[src/rtl/uart_txq_pkg.sv]
// Shared types and default timing constants for the UART transmit queue feeder.
// All values assume a 384 kHz system clock (40 clocks per bit at 9600 baud).
package uart_txq_pkg;

  typedef enum logic [2:0] {
    IDLE,
    ISSUE,
    ACK,
    WAIT_DONE,
    GAP
  } txq_state_e;

  localparam int SEND_HOLD    = 44;
  localparam int GUARD        = 40;
  localparam int BUSY_TIMEOUT = 80;
  localparam int CLKS_PER_BIT = 40;

  function automatic int max3(input int a, input int b, input int c);
    int m;
    m = (a > b) ? a : b;
    return (m > c) ? m : c;
  endfunction

endpackage

[src/rtl/uart_txq_feeder_if.sv]
// Link between the transmit queue feeder (master) and the downstream UART (slave).
interface uart_txq_feeder_if;
  logic       send;
  logic [7:0] data_in;
  logic       busy;
  logic       done;
  logic [7:0] data_out;

  modport master (
    output send,
    output data_in,
    input  busy,
    input  done,
    input  data_out
  );

  modport slave (
    input  send,
    input  data_in,
    output busy,
    output done,
    output data_out
  );
endinterface

[src/rtl/uart_txq_fifo.sv]
// Circular byte buffer with registered full/empty/count and a sticky overflow flag.
module uart_txq_fifo import uart_txq_pkg::*; #(
  parameter int DEPTH = 16,
  parameter int AW    = $clog2(DEPTH)
) (
  input  logic        clk,
  input  logic        reset,
  input  logic        wr_en,
  input  logic [7:0]  wr_data,
  input  logic        pop,
  output logic [7:0]  rd_data,
  output logic        full,
  output logic        empty,
  output logic [AW:0] count,
  output logic        ovf
);

  localparam logic [AW:0] DEPTH_CNT = (AW+1)'(DEPTH);

  logic [7:0]    mem [DEPTH];
  logic [AW-1:0] wr_ptr;
  logic [AW-1:0] rd_ptr;
  logic          push;
  logic          do_pop;
  logic [AW:0]   count_nxt;

  // Acceptance uses the pre-edge flags, so a write while full is rejected even if a pop frees a slot.
  always_comb begin
    push      = wr_en && !full;
    do_pop    = pop && !empty;
    count_nxt = count;
    if (push && !do_pop) begin
      count_nxt = count + 1'b1;
    end else if (!push && do_pop) begin
      count_nxt = count - 1'b1;
    end
  end

  always_ff @(posedge clk) begin
    if (reset) begin
      wr_ptr <= '0;
      rd_ptr <= '0;
      count  <= '0;
      full   <= 1'b0;
      empty  <= 1'b1;
      ovf    <= 1'b0;
    end else begin
      if (push) begin
        wr_ptr <= wr_ptr + 1'b1;
      end
      if (do_pop) begin
        rd_ptr <= rd_ptr + 1'b1;
      end
      count <= count_nxt;
      full  <= (count_nxt == DEPTH_CNT);
      empty <= (count_nxt == '0);
      if (wr_en && full) begin
        ovf <= 1'b1;
      end
    end
  end

  always_ff @(posedge clk) begin
    if (push) begin
      mem[wr_ptr] <= wr_data;
    end
  end

  assign rd_data = mem[rd_ptr];

endmodule

[src/rtl/uart_txq_feeder.sv]
// Byte queue feeding a UART send/data_in handshake with hold, busy timeout and guard gap.
// Optional loopback comparator enabled by defining UART_TXQ_LOOPBACK_CHECK_EN.
module uart_txq_feeder import uart_txq_pkg::*; #(
  parameter int DEPTH        = 16,
  parameter int SEND_HOLD    = uart_txq_pkg::SEND_HOLD,
  parameter int GUARD        = uart_txq_pkg::GUARD,
  parameter int BUSY_TIMEOUT = uart_txq_pkg::BUSY_TIMEOUT
) (
  input  logic                   clk,
  input  logic                   reset,
  input  logic                   wr_en,
  input  logic [7:0]             wr_data,
  output logic                   full,
  output logic                   empty,
  output logic [$clog2(DEPTH):0] count,
  output logic                   ovf,
  output logic                   tx_drop,
  output logic                   lb_err,
  uart_txq_feeder_if.master      uart
);

  localparam int CNT_MAX = max3(SEND_HOLD, GUARD, BUSY_TIMEOUT);
  localparam int CW      = $clog2(CNT_MAX + 1);

  localparam logic [CW-1:0] HOLD_LOAD    = CW'(SEND_HOLD - 1);
  localparam logic [CW-1:0] TIMEOUT_LOAD = CW'(BUSY_TIMEOUT - 1);
  localparam logic [CW-1:0] GUARD_LOAD   = CW'(GUARD - 1);

  txq_state_e    state;
  txq_state_e    state_nxt;
  logic [CW-1:0] cnt;
  logic [CW-1:0] cnt_nxt;
  logic          busy_seen;
  logic          busy_seen_nxt;
  logic          drop_nxt;
  logic          pop;
  logic          send_q;
  logic [7:0]    data_q;
  logic [7:0]    fifo_head;

  uart_txq_fifo #(
    .DEPTH (DEPTH)
  ) u_fifo (
    .clk     (clk),
    .reset   (reset),
    .wr_en   (wr_en),
    .wr_data (wr_data),
    .pop     (pop),
    .rd_data (fifo_head),
    .full    (full),
    .empty   (empty),
    .count   (count),
    .ovf     (ovf)
  );

  // One down-counter times the send hold, the busy timeout and the guard gap in turn.
  always_comb begin
    state_nxt     = state;
    cnt_nxt       = cnt;
    busy_seen_nxt = busy_seen;
    drop_nxt      = 1'b0;
    pop           = 1'b0;
    unique case (state)
      IDLE: begin
        if (!empty && !uart.busy) begin
          pop           = 1'b1;
          busy_seen_nxt = 1'b0;
          cnt_nxt       = HOLD_LOAD;
          state_nxt     = ISSUE;
        end
      end
      ISSUE: begin
        if (uart.busy) begin
          busy_seen_nxt = 1'b1;
        end
        if (cnt == '0) begin
          cnt_nxt   = TIMEOUT_LOAD;
          state_nxt = ACK;
        end else begin
          cnt_nxt = cnt - 1'b1;
        end
      end
      ACK: begin
        if (busy_seen || uart.busy) begin
          state_nxt = WAIT_DONE;
        end else if (cnt == '0) begin
          drop_nxt  = 1'b1;
          cnt_nxt   = GUARD_LOAD;
          state_nxt = GAP;
        end else begin
          cnt_nxt = cnt - 1'b1;
        end
      end
      WAIT_DONE: begin
        if (!uart.busy) begin
          cnt_nxt   = GUARD_LOAD;
          state_nxt = GAP;
        end
      end
      GAP: begin
        if (cnt == '0) begin
          state_nxt = IDLE;
        end else begin
          cnt_nxt = cnt - 1'b1;
        end
      end
      default: state_nxt = IDLE;
    endcase
  end

  // send is registered off the next state so it is high exactly while in ISSUE.
  always_ff @(posedge clk) begin
    if (reset) begin
      state     <= IDLE;
      cnt       <= '0;
      busy_seen <= 1'b0;
      send_q    <= 1'b0;
      data_q    <= 8'h00;
      tx_drop   <= 1'b0;
    end else begin
      state     <= state_nxt;
      cnt       <= cnt_nxt;
      busy_seen <= busy_seen_nxt;
      send_q    <= (state_nxt == ISSUE);
      tx_drop   <= drop_nxt;
      if (pop) begin
        data_q <= fifo_head;
      end
    end
  end

  assign uart.send    = send_q;
  assign uart.data_in = data_q;

`ifdef UART_TXQ_LOOPBACK_CHECK_EN
  logic lb_err_q;

  // A done that arrives outside the post-issue window belongs to no byte we sent.
  always_ff @(posedge clk) begin
    if (reset) begin
      lb_err_q <= 1'b0;
    end else if (uart.done && (state == WAIT_DONE || state == GAP) &&
                 (uart.data_out != data_q)) begin
      lb_err_q <= 1'b1;
    end
  end

  assign lb_err = lb_err_q;
`else
  logic unused_lb;
  assign unused_lb = ^{uart.done, uart.data_out};
  assign lb_err    = 1'b0;
`endif

endmodule
[src/flat_wrapper.sv]
// flat-port wrapper written by rule: the top's interface ports become plain ports
module uart_txq_feeder_flat import uart_txq_pkg::*;
#(
  parameter int DEPTH        = 16,
  parameter int SEND_HOLD    = uart_txq_pkg::SEND_HOLD,
  parameter int GUARD        = uart_txq_pkg::GUARD,
  parameter int BUSY_TIMEOUT = uart_txq_pkg::BUSY_TIMEOUT
)
  (clk, reset, wr_en, wr_data, full, empty, count, ovf, tx_drop, lb_err, uart_send, uart_data_in, uart_busy, uart_done, uart_data_out);
  uart_txq_feeder_if uart_i ();
  input  logic clk;
  input  logic reset;
  input  logic wr_en;
  input  logic [7:0] wr_data;
  output logic full;
  output logic empty;
  output logic [$clog2(DEPTH):0] count;
  output logic ovf;
  output logic tx_drop;
  output logic lb_err;
  output wire logic [$bits(uart_i.send)-1:0] uart_send;
  output wire logic [$bits(uart_i.data_in)-1:0] uart_data_in;
  input wire logic [$bits(uart_i.busy)-1:0] uart_busy;
  input wire logic [$bits(uart_i.done)-1:0] uart_done;
  input wire logic [$bits(uart_i.data_out)-1:0] uart_data_out;
  assign uart_send = uart_i.send;
  assign uart_data_in = uart_i.data_in;
  assign uart_i.busy = uart_busy;
  assign uart_i.done = uart_done;
  assign uart_i.data_out = uart_data_out;
  uart_txq_feeder #(.DEPTH(DEPTH), .SEND_HOLD(SEND_HOLD), .GUARD(GUARD), .BUSY_TIMEOUT(BUSY_TIMEOUT)) u_core (.clk(clk), .reset(reset), .wr_en(wr_en), .wr_data(wr_data), .full(full), .empty(empty), .count(count), .ovf(ovf), .tx_drop(tx_drop), .lb_err(lb_err), .uart(uart_i));
endmodule
[config.mk]
export PLATFORM = ihp-sg13g2
export DESIGN_NAME = uart_txq_feeder_flat
export DESIGN_NICKNAME = d
export VERILOG_FILES = /design/src/rtl/uart_txq_pkg.sv /design/src/rtl/uart_txq_feeder_if.sv /design/src/rtl/uart_txq_fifo.sv /design/src/rtl/uart_txq_feeder.sv /design/src/flat_wrapper.sv
export SDC_FILE = /design/constraint.sdc
export NUM_CORES = 1
export LEC_CHECK = 0
export BUFFER_PORTS_ARGS = -buffer_cell sg13g2_buf_2
export CORE_AREA = 18 18 214 217
export DETAILED_ROUTE_END_ITERATION = 10
export DIE_AREA = 0 0 232 235
export PLACE_DENSITY_LB_ADDON = 0.3
export SLEW_MARGIN = 25
export SYNTH_ARGS = -nofsm -noshare
export SYNTH_HDL_FRONTEND = slang
export SYNTH_HIERARCHICAL = 1
export SYNTH_SLANG_ARGS = --single-unit
[constraint.sdc]
create_clock -name clk -period 2.8 [get_ports clk]
set_input_delay 0.28 -clock clk [delete_from_list [all_inputs] [get_ports clk]]
set_output_delay 0.28 -clock clk [all_outputs]
set_load 0.02 [all_outputs]
==> run metrics, run 1 <==
status finished with violations; failing checks fanout limit; post-route clock period utilization 63.66%; Core Rows 52; Cells after DPL about 820; PortBufs 29; number of global-route vias before repair about 5400; cell taking the most area after synthesis dfrbpq_1; CTS H-tree depth 5; Num CTS Buffers 49; share of total power in the clock network 37.6%; Layout Utilization 45.53%; hold-fix buffers at CTS 0; normalized max-slew margin between 70% and 80%; # clock sinks 169; Worst-Margin Slew just over 0.7 ns; final setup vio count 0; Clock Path Buffers 3; syn_area_per_cell 23.27 um^2; Final Max Tran Viols 0; critical path class reg2reg; Pleak roughly 1400 nW; first-pass iteration count of the detailed router 4; CTS clk-pin slew, worst paths 0.03 ns; post-synth top area share 56.38%; TAP cells 0; routed len/inst 27.85 um; sw frac 17.08%; area post-placement 15930 um^2; Die Area about 55000 um^2; Yosys cell types 36; core area approximately 38000 um^2; Routed Antenna Nets 0; DP HPWL 16800 um; via/cell ratio 5.833; Max Clock Skew approximately 0.0073 ns; Net Sw Power 0.001133 W; critical path peak fanout 8; I/O Pins 40; final hold violations 0; share of post-route cells with drive strength above 1 9.725%; power density over the cells 379.4 nW/um^2; maximum VDD drop 3699 uV; critical path required time between 3 and 4 ns; Top FF cell, synth dfrbpq_1; Post-synth top cells 169 x dfrbpq_1, 131 x mux2_1, 36 x nor2_1; Design Area, Final 17480 um^2; Sequential Power Share 54.5%; final net count about 890; initial antenna violation count 0; non-filler cells, final 874; Mapped Cells approximately 630; clock latency on the worst-skew pair 0.38 ns; Ys Warns 5; most frequent cell after synthesis dfrbpq_1; post-route setup TNS 0 ns; CTS tree built; MaxCap Viol Count 0; area delta synth->final 19.04%; initial DRC count slightly above 200; post-synthesis sequential area ratio 56.38%; Crit. End Element flop; WL final roughly 24000 um; crit start category flop; mapped cell area 14690 um^2; first-pass GRT wire length 37460 um; WP data arrival 2.00 ns; fmax 561.0 MHz; Starting Density 38.24%; die width approximately 230 um; HP Class in2reg; Root Buffer buf_8; Ant. Diodes 0; flop and latch count out of synthesis 169; Pint 0.005498 W; largest net degree at the start of global routing 17; RSZ-0062 raised after global routing false; post-CTS setup buffer count 0; die height 235 um; DR DRC count 0; post-CTS resize count 0; Combinational Power Share 7.9%; grt ovf 0; max-fanout violation count 1; GRT Total Usage under 10%; Final min period 1.782 ns; routed via count around 5100; final RePlAce weighted congestion 0.4711; top post-synthesis cells by area dfrbpq_1 56%, mux2_1 16%, mux4_1 8.3%, nor2_1 1.8%, nand2_1 1.7%
-- registers in the layout, summed over array words and instances, names as in the netlist, named ones only --
signal,flops
u_core/u_fifo/ovf,1
u_core/uart.send,1
u_core/u_fifo/full,1
u_core/u_fifo/rd_ptr,4
u_core/u_fifo/empty,1
u_core/u_fifo/wr_ptr,4
u_core/tx_drop,1
u_core/u_fifo/count,5
u_core/uart.data_in,8
u_core/state,3
u_core/busy_seen,1
u_core/cnt,7
u_core/u_fifo/mem,128
-- worst paths after layout --
check,start,endpoint,slack [ns],cells after the start
max,u_core/state[1],u_core/u_fifo/full,1.02,8
min,reset,u_core/cnt[5],0.05,2
max reg2reg,u_core/state[1],u_core/u_fifo/full,1.02,8
min reg2reg,u_core/u_fifo/ovf,u_core/u_fifo/ovf,0.28,2
-- per-layer routing --
metal / vias up / part of all wire (%) / routed length [um] / global-route usage [%]
Metal3: 53 / 47 / 11330 / 10.08
Metal4: 2 / 1.1 / 267 / 0
Metal5: - / 0.0082 / 2 / 0
Metal2: 2309 / 52 / 12740 / 14.78
Metal1: 2734 / - / - / -
-- area by class of cell --
class / count / area [um^2]
fillers: 2194 / 20920
clock inverters: 9 / 48.99
inverters: 13 / 70.76
clock buffers: 49 / 1504
tie cells: 170 / 1234
multi-input cells: 388 / 5739
repair buffers: 76 / 606.0
flip-flops and latches: 169 / 8279
-- critical path: stages, from the launching register on --
cell and delay (ns):
dfrbpq_1 0.23, nor2_1 0.17, nand2_1 0.22, inv_1 0.14
nor2b_1 0.16, buf_1 0.19, nand3_1 0.20, a21o_1 0.16
a221oi_1 0.15
-- cells by family after synthesis --
| kind of cell | Yosys count | synth area share [%] |
|---|---|---|
| flip-flops | 169 | 56.38 |
| multiplexers | 163 | 24.49 |
| AND/OR/NAND/NOR | 147 | 8.785 |
| buffers and inverters | 71 | 4.399 |
| AO/OA/AOI/OAI | 67 | 4.715 |
| XOR/XNOR | 11 | 1.087 |
| other | 3 | 0.1483 |
-- layout by cell type (no fill, tap or decap), types with 2 or more instances in the layout --
master / count
inv_1: 22
xor2_1: 6
a21o_1: 3
a221oi_1: 7
buf_8: 33
nand2_1: 34
buf_16: 16
xnor2_1: 5
o21ai_1: 14
a21oi_1: 23
nor2b_1: 15
mux4_1: 32
nand4_1: 4
buf_2: 30
buf_1: 46
and3_1: 2
nand3_1: 9
tiehi: 169
nor4_2: 2
mux2_1: 131
nor2_1: 36
nand2b_1: 8
a22oi_1: 20
and2_1: 7
dfrbpq_1: 169
nor3_1: 15
or2_1: 3
nor4_1: 3
and4_1: 3
-- power by group through the flow --
stage | logic, W | registers, W | clock network (W)
CTS | 0.000522 | 0.00362 | 0.00252
floorplan | 0.000405 | 0.00363 | 0
global route | 0.000578 | 0.00363 | 0.00263
detailed placement | 0.000517 | 0.00365 | 0
global placement | 0.000514 | 0.00364 | 0
finish | 0.000522 | 0.00362 | 0.00249
-- metrics by stage --
stage | power [W] | hold WS (ns) | setup slack, ns
after global placement | 0.004158 | 0.2796 | 0.9738
final | 0.006633 | 0.05336 | 1.018
after detailed placement | 0.004163 | 0.2805 | 0.9588
after CTS | 0.006662 | 0.02483 | 0.9862
after floorplan | 0.004030 | 0.2970 | 1.201
after global routing | 0.006843 | 0.02220 | 0.7813
No activity file was read; power rests on OpenSTA's default activity.
==> run 2: changes to the inputs <==
--- a/config.mk
+++ b/config.mk
@@ -5,10 +5,11 @@
 export SDC_FILE = /design/constraint.sdc
 export NUM_CORES = 1
 export LEC_CHECK = 0
+export ABC_AREA = 1
 export BUFFER_PORTS_ARGS = -buffer_cell sg13g2_buf_2
-export CORE_AREA = 18 18 214 217
+export CORE_AREA = 18 18 216 219
 export DETAILED_ROUTE_END_ITERATION = 10
-export DIE_AREA = 0 0 232 235
+export DIE_AREA = 0 0 234 237
 export PLACE_DENSITY_LB_ADDON = 0.3
 export SLEW_MARGIN = 25
 export SYNTH_ARGS = -nofsm -noshare
==> constraint.sdc (replaced) <==
create_clock -name clk -period 1.7 [get_ports clk]
set_input_delay 0.17 -clock clk [delete_from_list [all_inputs] [get_ports clk]]
set_output_delay 0.17 -clock clk [all_outputs]
set_load 0.02 [all_outputs]
==> run 2 against run 1 <==
Compared with the run above:
- the flow still finishes with violations (fanout limit)
- final cell count grew 46%
- clock skew rose by 0.0010 ns
- worst setup slack lost 0.79 ns
- synthesized area increased by 2.2%
- combinational power rose to 2.6 times the previous value
- sequential power up 69%
- critical path type unchanged
- critical endpoint unchanged
- highest routed layer is now Metal4
==> run metrics, run 2 <==
critical path required time 1.95 ns (-1.07 ns); die width 234 um (+0.86%); post-route clock period utilization 86.89% (+23 points); first-pass GRT wire length 44160 um (+18%); DP HPWL 20900 um (+24%); Final Max Tran Viols 0 (unchanged); mapped cell area 15010 um^2 (+2.2%); clock latency on the worst-skew pair 0.38 ns (about the same); failing checks fanout limit; TAP cells 0 (unchanged); initial antenna violation count 0 (unchanged); area delta synth->final 21.82%; HP Class in2reg; power density over the cells 631.4 nW/um^2 (+66%); Yosys cell types 27 (-25%); post-synthesis sequential area ratio 55.16% (-1.2 points); Top cell by count, worst path nand2_1; pre-CTS setup slack 0.2208 ns (-0.7380 ns); PortBufs 29 (unchanged); top post-synthesis cells by area dfrbpq_1 55%, o21ai_1 11%, nand2_1 9.9%, nand3_1 5.1%, a21oi_1 3.7%; GRT Total Usage 6.764% (+0.68 points); die height 237 um (+0.85%); Ant. Diodes 0 (unchanged); I/O Pins 40 (unchanged); CTS H-tree depth 5 (unchanged); max reg flops 128 (unchanged); Die Area 55460 um^2 (+1.7%); total chip power 0.01155 W (+74%); final hold violations 0 (unchanged); Root Buffer buf_8; post-route setup TNS 0 ns (unchanged); cell taking the most area after synthesis dfrbpq_1; Max Clock Skew 0.008340 ns (+0.001041 ns); Ys Warns 5 (unchanged); CTS tree built; normalized max-slew margin 86.11% (+14 points); routed len/inst 21.70 um (-22%); Most flops, register u_core/u_fifo/mem; most frequent cell after synthesis nand2_1; max-fanout violation count 1 (unchanged); WL final 27630 um (+14%); share of total power in the clock network 35.5% (-2.1 points); # clock sinks 169 (unchanged); post-synth top area share 55.16% (-1.2 points); Post-synth top cells 204 x nand2_1, 179 x o21ai_1, 169 x dfrbpq_1; RSZ-0062 raised after global routing false; final RePlAce weighted congestion 0.4429 (-6.0%); Starting Density 38.62% (+0.37 points); Worst Path Buf+Inv 2 (unchanged); Pleak 1367 nW (-2.8%); Worst-Margin Slew 0.3482 ns (-0.3557 ns); MaxCap Viol Count 0 (unchanged); family with the most delay on the worst path simple AND/OR/NAND/NOR gates; fmax 677.0 MHz (+21%); grt ovf 0 (unchanged); core area 38870 um^2 (+1.2%); status finished with violations; Pint 0.009236 W (+68%); first-pass iteration count of the detailed router 4 (unchanged); r2r setup slk 0.22 ns (-0.79 ns); Clock Path Buffers 3 (unchanged); final setup vio count 0 (unchanged); share of post-route cells with drive strength above 1 9.269% (-0.46 points); CP cell instances nor3_1 -> nand2_1 -> inv_1 -> inv_1 -> nor2_2 -> nand3_1 -> nand2_1 -> xnor2_1 -> nand2_1 -> nor2_1 -> nor2b_1; WP data arrival 1.72 ns (-0.28 ns); number of global-route vias before repair 7042 (+31%); Core Rows 52 (unchanged); maximum VDD drop 13630 uV (+270%); Crit. End Element flop; DR DRC count 0 (unchanged); Routed Antenna Nets 0 (unchanged); most frequent cells in the layout 204 x nand2_1, 179 x o21ai_1, 169 x dfrbpq_1, 169 x tiehi, 99 x inv_1; CTS clk-pin slew, worst paths 0.03 ns (about the same); Num CTS Buffers 49 (unchanged); highest cell delay on the worst timing path 0.24 ns (about the same); critical path class reg2reg; Sequential Power Share 52.8% (-1.7 points); Layout Utilization 47.04% (+1.5 points); crit start category flop; Combinational Power Share 11.6% (+3.7 points); slowest stage cell, crit path dfrbpq_1; Net Sw Power 0.002308 W (+100%); Cells after DPL 1205 (+48%); final net count 1287 (+45%); syn_area_per_cell 15.30 um^2 (-34%); Mapped Cells 981 (+55%); critical path peak fanout 6 (-2); Top FF cell, synth dfrbpq_1; routed via count 6916 (+36%); most common cell after layout, fill and taps aside nand2_1; Final min period 1.477 ns (-0.3053 ns); Setup WS post-layout 0.2229 ns (-0.7947 ns); flop and latch count out of synthesis 169 (unchanged); sw frac 19.99% (+2.9 points); non-filler cells, final 1273 (+46%); fillers 2352 (+7.2%); initial DRC count 343 (+70%); largest net degree at the start of global routing 17 (unchanged); via/cell ratio 5.433 (-6.9%)
[run 2: cell count changes after synthesis, moves of 32 or more]
cell / change
nand3_1: +75
inv_1: +77
mux4_1: -32
nand2_1: +170
a21oi_1: +39
mux2_1: -131
o21ai_1: +165
[run 2: power groups by stage]
stage | Clock (W) | Sequential [W] | Combinational (W)
after detailed placement | 0 | 0.00615 | 0.00131
after global routing | 0.00432 | 0.00613 | 0.00153
after global placement | 0 | 0.00614 | 0.00129
after CTS | 0.00415 | 0.00610 | 0.00134
final | 0.00410 | 0.00610 | 0.00134
after floorplan | 0 | 0.00614 | 0.000937
[run 2: cell families (layout without fill, tap and decap cells)]
group	count (synthesis)	in the layout	synth area share (%)
compound gates	248	248	15.10
xor+xnor	6	6	0.5802
buf+inv	156	281	7.470
flops	169	169	55.16
other cells	3	170	0.1451
simple gates	399	399	21.55
[run 2: area by class of cell]
| class | instances | area (um^2) | share of cell area [%] |
|---|---|---|---|
| Sequential cell | 169 | 8279 | 45.28 |
| Multi-Input combinational cell | 653 | 5588 | 30.56 |
| Clock buffer | 49 | 1504 | 8.226 |
| Tie cell | 170 | 1234 | 6.747 |
| Timing Repair Buffer | 130 | 1112 | 6.083 |
| Inverter | 93 | 518.9 | 2.838 |
| Clock inverter | 9 | 48.99 | 0.2679 |
[run 2: stage by stage]
step / area (um^2) / hold WS (ns)
6_report: 18290 / 0.06597
5_1_grt: 18290 / 0.06493
4_1_cts: 18270 / 0.05161
3_5_place_dp: 16590 / 0.2801
3_3_place_gp: 16590 / 0.2714
2_1_floorplan: 16220 / 0.2259
[run 2: final timing paths]
kind,startpoint,to,cells past startpoint
setup / recovery,u_core/state[2],u_core/u_fifo/full,11
hold reg to reg,u_core/uart.data_in[0],u_core/uart.data_in[0],2
hold / removal,wr_data[6],u_core/u_fifo/mem[15][6],3
setup reg to reg,u_core/state[2],u_core/u_fifo/full,11
[run 2: layer usage]
layer	wire, um	up-vias	share of wire [%]	track usage [%]
Metal1	-	3748	-	-
Metal2	15030	3064	54	16.86
Metal3	11910	104	43	10.81
Metal4	687	0	2.5	0.06369
Metal5	0	-	0	0
[run 2: tightest hold or removal path, cell delays in order]
cell	delay [ns]
buf_2	0.06
inv_1	0.09
a21oi_1	0.08
[run 2: repair_timing]
item	4_1_cts	5_1_grt
hold buffers	8	0
hold endpoints to repair	9	0
endpoints found under the setup margin	0	1
setup buffers	0	2
resized for setup	0	0
==> run 3: changes to the inputs <==
--- a/config.mk
+++ b/config.mk
@@ -7,12 +7,13 @@
 export LEC_CHECK = 0
 export ABC_AREA = 1
 export BUFFER_PORTS_ARGS = -buffer_cell sg13g2_buf_2
-export CORE_AREA = 18 18 216 219
+export CORE_AREA = 18 18 212 215
 export DETAILED_ROUTE_END_ITERATION = 10
-export DIE_AREA = 0 0 234 237
+export DIE_AREA = 0 0 230 233
+export GPL_ROUTABILITY_DRIVEN = 0
+export GPL_TIMING_DRIVEN = 0
 export PLACE_DENSITY_LB_ADDON = 0.3
 export SLEW_MARGIN = 25
 export SYNTH_ARGS = -nofsm -noshare
 export SYNTH_HDL_FRONTEND = slang
-export SYNTH_HIERARCHICAL = 1
 export SYNTH_SLANG_ARGS = --single-unit
==> run 3 against run 2 <==
Compared with the run above:
- the run still ends with fanout limit unresolved
- sequential power is 1% higher
- via count is essentially flat
- total power is 5.1% higher
- global-route usage increased by 1.4 points
- die area shrank 3.4%
- clock-buffer cell count unchanged
- critical endpoint is now u_core.uart.data_in[6]
- largest cell class unchanged
==> run metrics, run 3 <==
Worst-Margin Slew 0.3316 ns (-0.01653 ns); power density over the cells 678.0 nW/um^2 (+7.4%); area post-placement 16300 um^2 (-1.8%); CTS tree built; Clock Path Buffers 3 (unchanged); MaxCap Viol Count 0 (unchanged); final net count 1221 (-5.1%); pre-CTS setup slack -0.02994 ns (-0.2507 ns); non-filler cells, final 1203 (-5.5%); clock latency on the worst-skew pair 0.37 ns (about the same); CTS clk-pin slew, worst paths 0.03 ns (about the same); Ys Warns 1 (-4); Max Clock Skew 0.006237 ns (-0.002103 ns); # clock sinks 165 (-2.4%); post-synth top area share 55.79% (+0.64 points); routed len/inst 27.33 um (+26%); multi-input logic area 5510 um^2 (-1.4%); Worst Path Buf+Inv 5 (+3); Post-synth top cells 175 x nand2_1, 165 x dfrbpq_1, 141 x o21ai_1; flop and latch count out of synthesis 165 (-2.4%); r2r setup slk 0.11 ns (-0.11 ns); Final min period 1.589 ns (+0.1119 ns); most common cell after layout, fill and taps aside nand2_1; DR DRC count 0 (unchanged); share of post-route cells with drive strength above 1 12.97% (+3.7 points); WP data arrival 1.84 ns (+0.12 ns); Top FF cell, synth dfrbpq_1; highest cell delay on the worst timing path 0.18 ns (-0.06 ns); Cells after DPL 1144 (-5.1%); Final Max Tran Viols 0 (unchanged); Pleak 1309 nW (-4.2%); Routed Antenna Nets 0 (unchanged); number of global-route vias before repair 6859 (-2.6%); GRT Total Usage 8.183% (+1.4 points); maximum VDD drop 10140 uV (-26%); Ant. Diodes 0 (unchanged); Crit. End Element flop; top post-synthesis cells by area dfrbpq_1 56%, o21ai_1 8.8%, nand2_1 8.8%, nand3_1 5.4%, a21oi_1 3.4%; first-pass GRT wire length 48840 um (+11%); Worst R2R Path Depth 12 (+1); r2r endpoint u_core.uart.data_in[6]; mapped cell area 14490 um^2 (-3.5%); I/O Pins 40 (unchanged); RSZ-0062 raised after global routing false; grt ovf 0 (unchanged); area delta synth->final 23.57%; CTS H-tree depth 5 (unchanged); Starting Density 38.85% (+0.24 points); FF+latch area 8083 um^2 (-2.4%); final hold violations 0 (unchanged); max-fanout violation count 1 (unchanged); most frequent cells in the layout 175 x nand2_1, 165 x dfrbpq_1, 165 x tiehi; Die Area 53590 um^2 (-3.4%); failing checks fanout limit; status finished with violations; Setup WS post-layout 0.1110 ns (-0.1119 ns); final setup vio count 0 (unchanged); WL final 32870 um (+19%); fmax 629.3 MHz (-7.0%); die width 230 um (-1.7%); via/cell ratio 5.747 (+5.8%); critical path peak fanout 8 (+2); HP Class in2reg; first-pass iteration count of the detailed router 4 (unchanged); PortBufs 28 (-3.4%); Design Area, Final 17900 um^2 (-2.1%); die height 233 um (-1.7%); worst hold start uart_busy; max reg flops 128 (unchanged); initial DRC count 336 (-2.0%); Mapped Cells 902 (-8.1%); total chip power 0.01214 W (+5.1%); Most flops, register u_core.u_fifo.mem; fillers 2187 (-7.0%); slowest stage cell, crit path dfrbpq_1; core area 37290 um^2 (-4.1%); routed via count 6914 (-0.029%); reg2reg start u_core.u_fifo.rd_ptr[0]; post-route clock period utilization 93.47% (+6.6 points); Worst Hold Path Cells 3 (unchanged); Core Rows 51 (-1.9%); Num CTS Buffers 49 (unchanged); largest net degree at the start of global routing 17 (unchanged); Root Buffer buf_8; most frequent cell after synthesis nand2_1; Yosys cell types 31 (+15%); post-synthesis sequential area ratio 55.79% (+0.64 points); crit start category flop; TAP cells 0 (unchanged); critical path class reg2reg; DP HPWL 25040 um (+20%); cell taking the most area after synthesis dfrbpq_1; CP cell instances buf_2 -> buf_4 -> inv_1 -> buf_2 -> buf_2 -> nand2b_1 -> nand3_1 -> nand3_1 -> nand3_1 -> a21oi_2 -> a21oi_1 -> nor2_1; critical path required time 1.95 ns (about the same); hold path endpoint u_core.busy_seen; family with the most delay on the worst path simple AND/OR/NAND/NOR gates; initial antenna violation count 0 (unchanged); syn_area_per_cell 16.06 um^2 (+5.0%); normalized max-slew margin 86.77% (+0.66 points)
## run 3: cell types whose count changed after synthesis, moves of 6 or more
cell / previous run / this run
inv_1: 90 / 36
o21ai_1: 179 / 141
nand2b_1: 17 / 54
nand2_1: 204 / 175
buf_4: 5 / 21
buf_2: 24 / 12
a21oi_1: 62 / 55
a221oi_1: 0 / 7
nor2_1: 38 / 45
a22oi_1: 6 / 12
nor3_1: 14 / 8
## run 3: power breakdown
part	switching [W]	internal [W]
combinational	0.00117	0.000694
clock	0.00130	0.00280
sequential	0.000193	0.00598
total	0.00266	0.00947
## run 3: per-stage QoR
step                      setup TNS, ns  hold WS, ns  utilization (%)
final                                 0      0.04753            48.01
after global placement                0       0.2754            42.72
after detailed placement       -0.06445       0.2780            43.70
after CTS                             0      0.02255            47.86
after global routing                  0      0.02595            48.01
after floorplan                       0       0.2650                -
## run 3: layout make-up
type / instances / share of cell area [%]
Sequential cell: 165 / 45.15
Multi-Input combinational cell: 630 / 30.78
Clock buffer: 49 / 8.402
Tie cell: 166 / 6.729
Timing Repair Buffer: 83 / 3.811
Buffer: 65 / 3.699
Inverter: 40 / 1.277
Clock inverter: 5 / 0.1520
## run 3: metal layers
metal | vias up | global-route usage (%) | wire length, um
Metal1 | 3594 | - | -
Metal2 | 3134 | 18.48 | 15940
Metal3 | 186 | 14.02 | 15300
Metal4 | 0 | 0.6546 | 1633
Metal5 | - | 0 | 0
## run 3: worst reg2reg max path: cells and delay by family, from the launching register on
kind / cells / stage delay, ns
buffers and inverters: 5 / 0.55
AOI/OAI and AO/OA: 2 / 0.16
and+or+nand+nor: 5 / 0.58
DFF: 1 / 0.18
## run 3: worst max path at each step
| stage | start | end | slack, ns | cells past startpoint |
|---|---|---|---|---|
| after global placement | u_core.u_fifo.rd_ptr[1] | u_core.uart.data_in[1] | 0.18 | 9 |
| after floorplan | u_core.u_fifo.empty | u_core.u_fifo.full | 0.60 | 10 |
| after global routing | wr_en | u_core.u_fifo.mem[4][1] | 0.01 | 12 |
| after detailed placement | u_core.u_fifo.rd_ptr[0] | u_core.uart.data_in[1] | -0.03 | 12 |
| after CTS | u_core.u_fifo.rd_ptr[0] | u_core.uart.data_in[6] | 0.03 | 12 |
| final | u_core.u_fifo.rd_ptr[0] | u_core.uart.data_in[6] | 0.11 | 12 |
## run 3: logic make-up (layout without fill, tap and decap cells)
group                  Yosys count  count (layout)  synth area share, %
buffers and inverters          105             242                6.149
AO/OA/AOI/OAI                  216             216                13.97
AND/OR/NAND/NOR                412             412                23.78
XOR/XNOR                         2               2               0.2004
flip-flops                     165             165                55.79
other                            2             166               0.1002
## run 3: timing repair
item / 4_1_cts / 5_1_grt
gates resized for setup: 2 / 8
hold buffers: 1 / 0
endpoints found under the setup margin: 4 / 13
pin swaps: 1 / 4
endpoints found under the hold margin: 1 / 0
setup buffers: 0 / 4
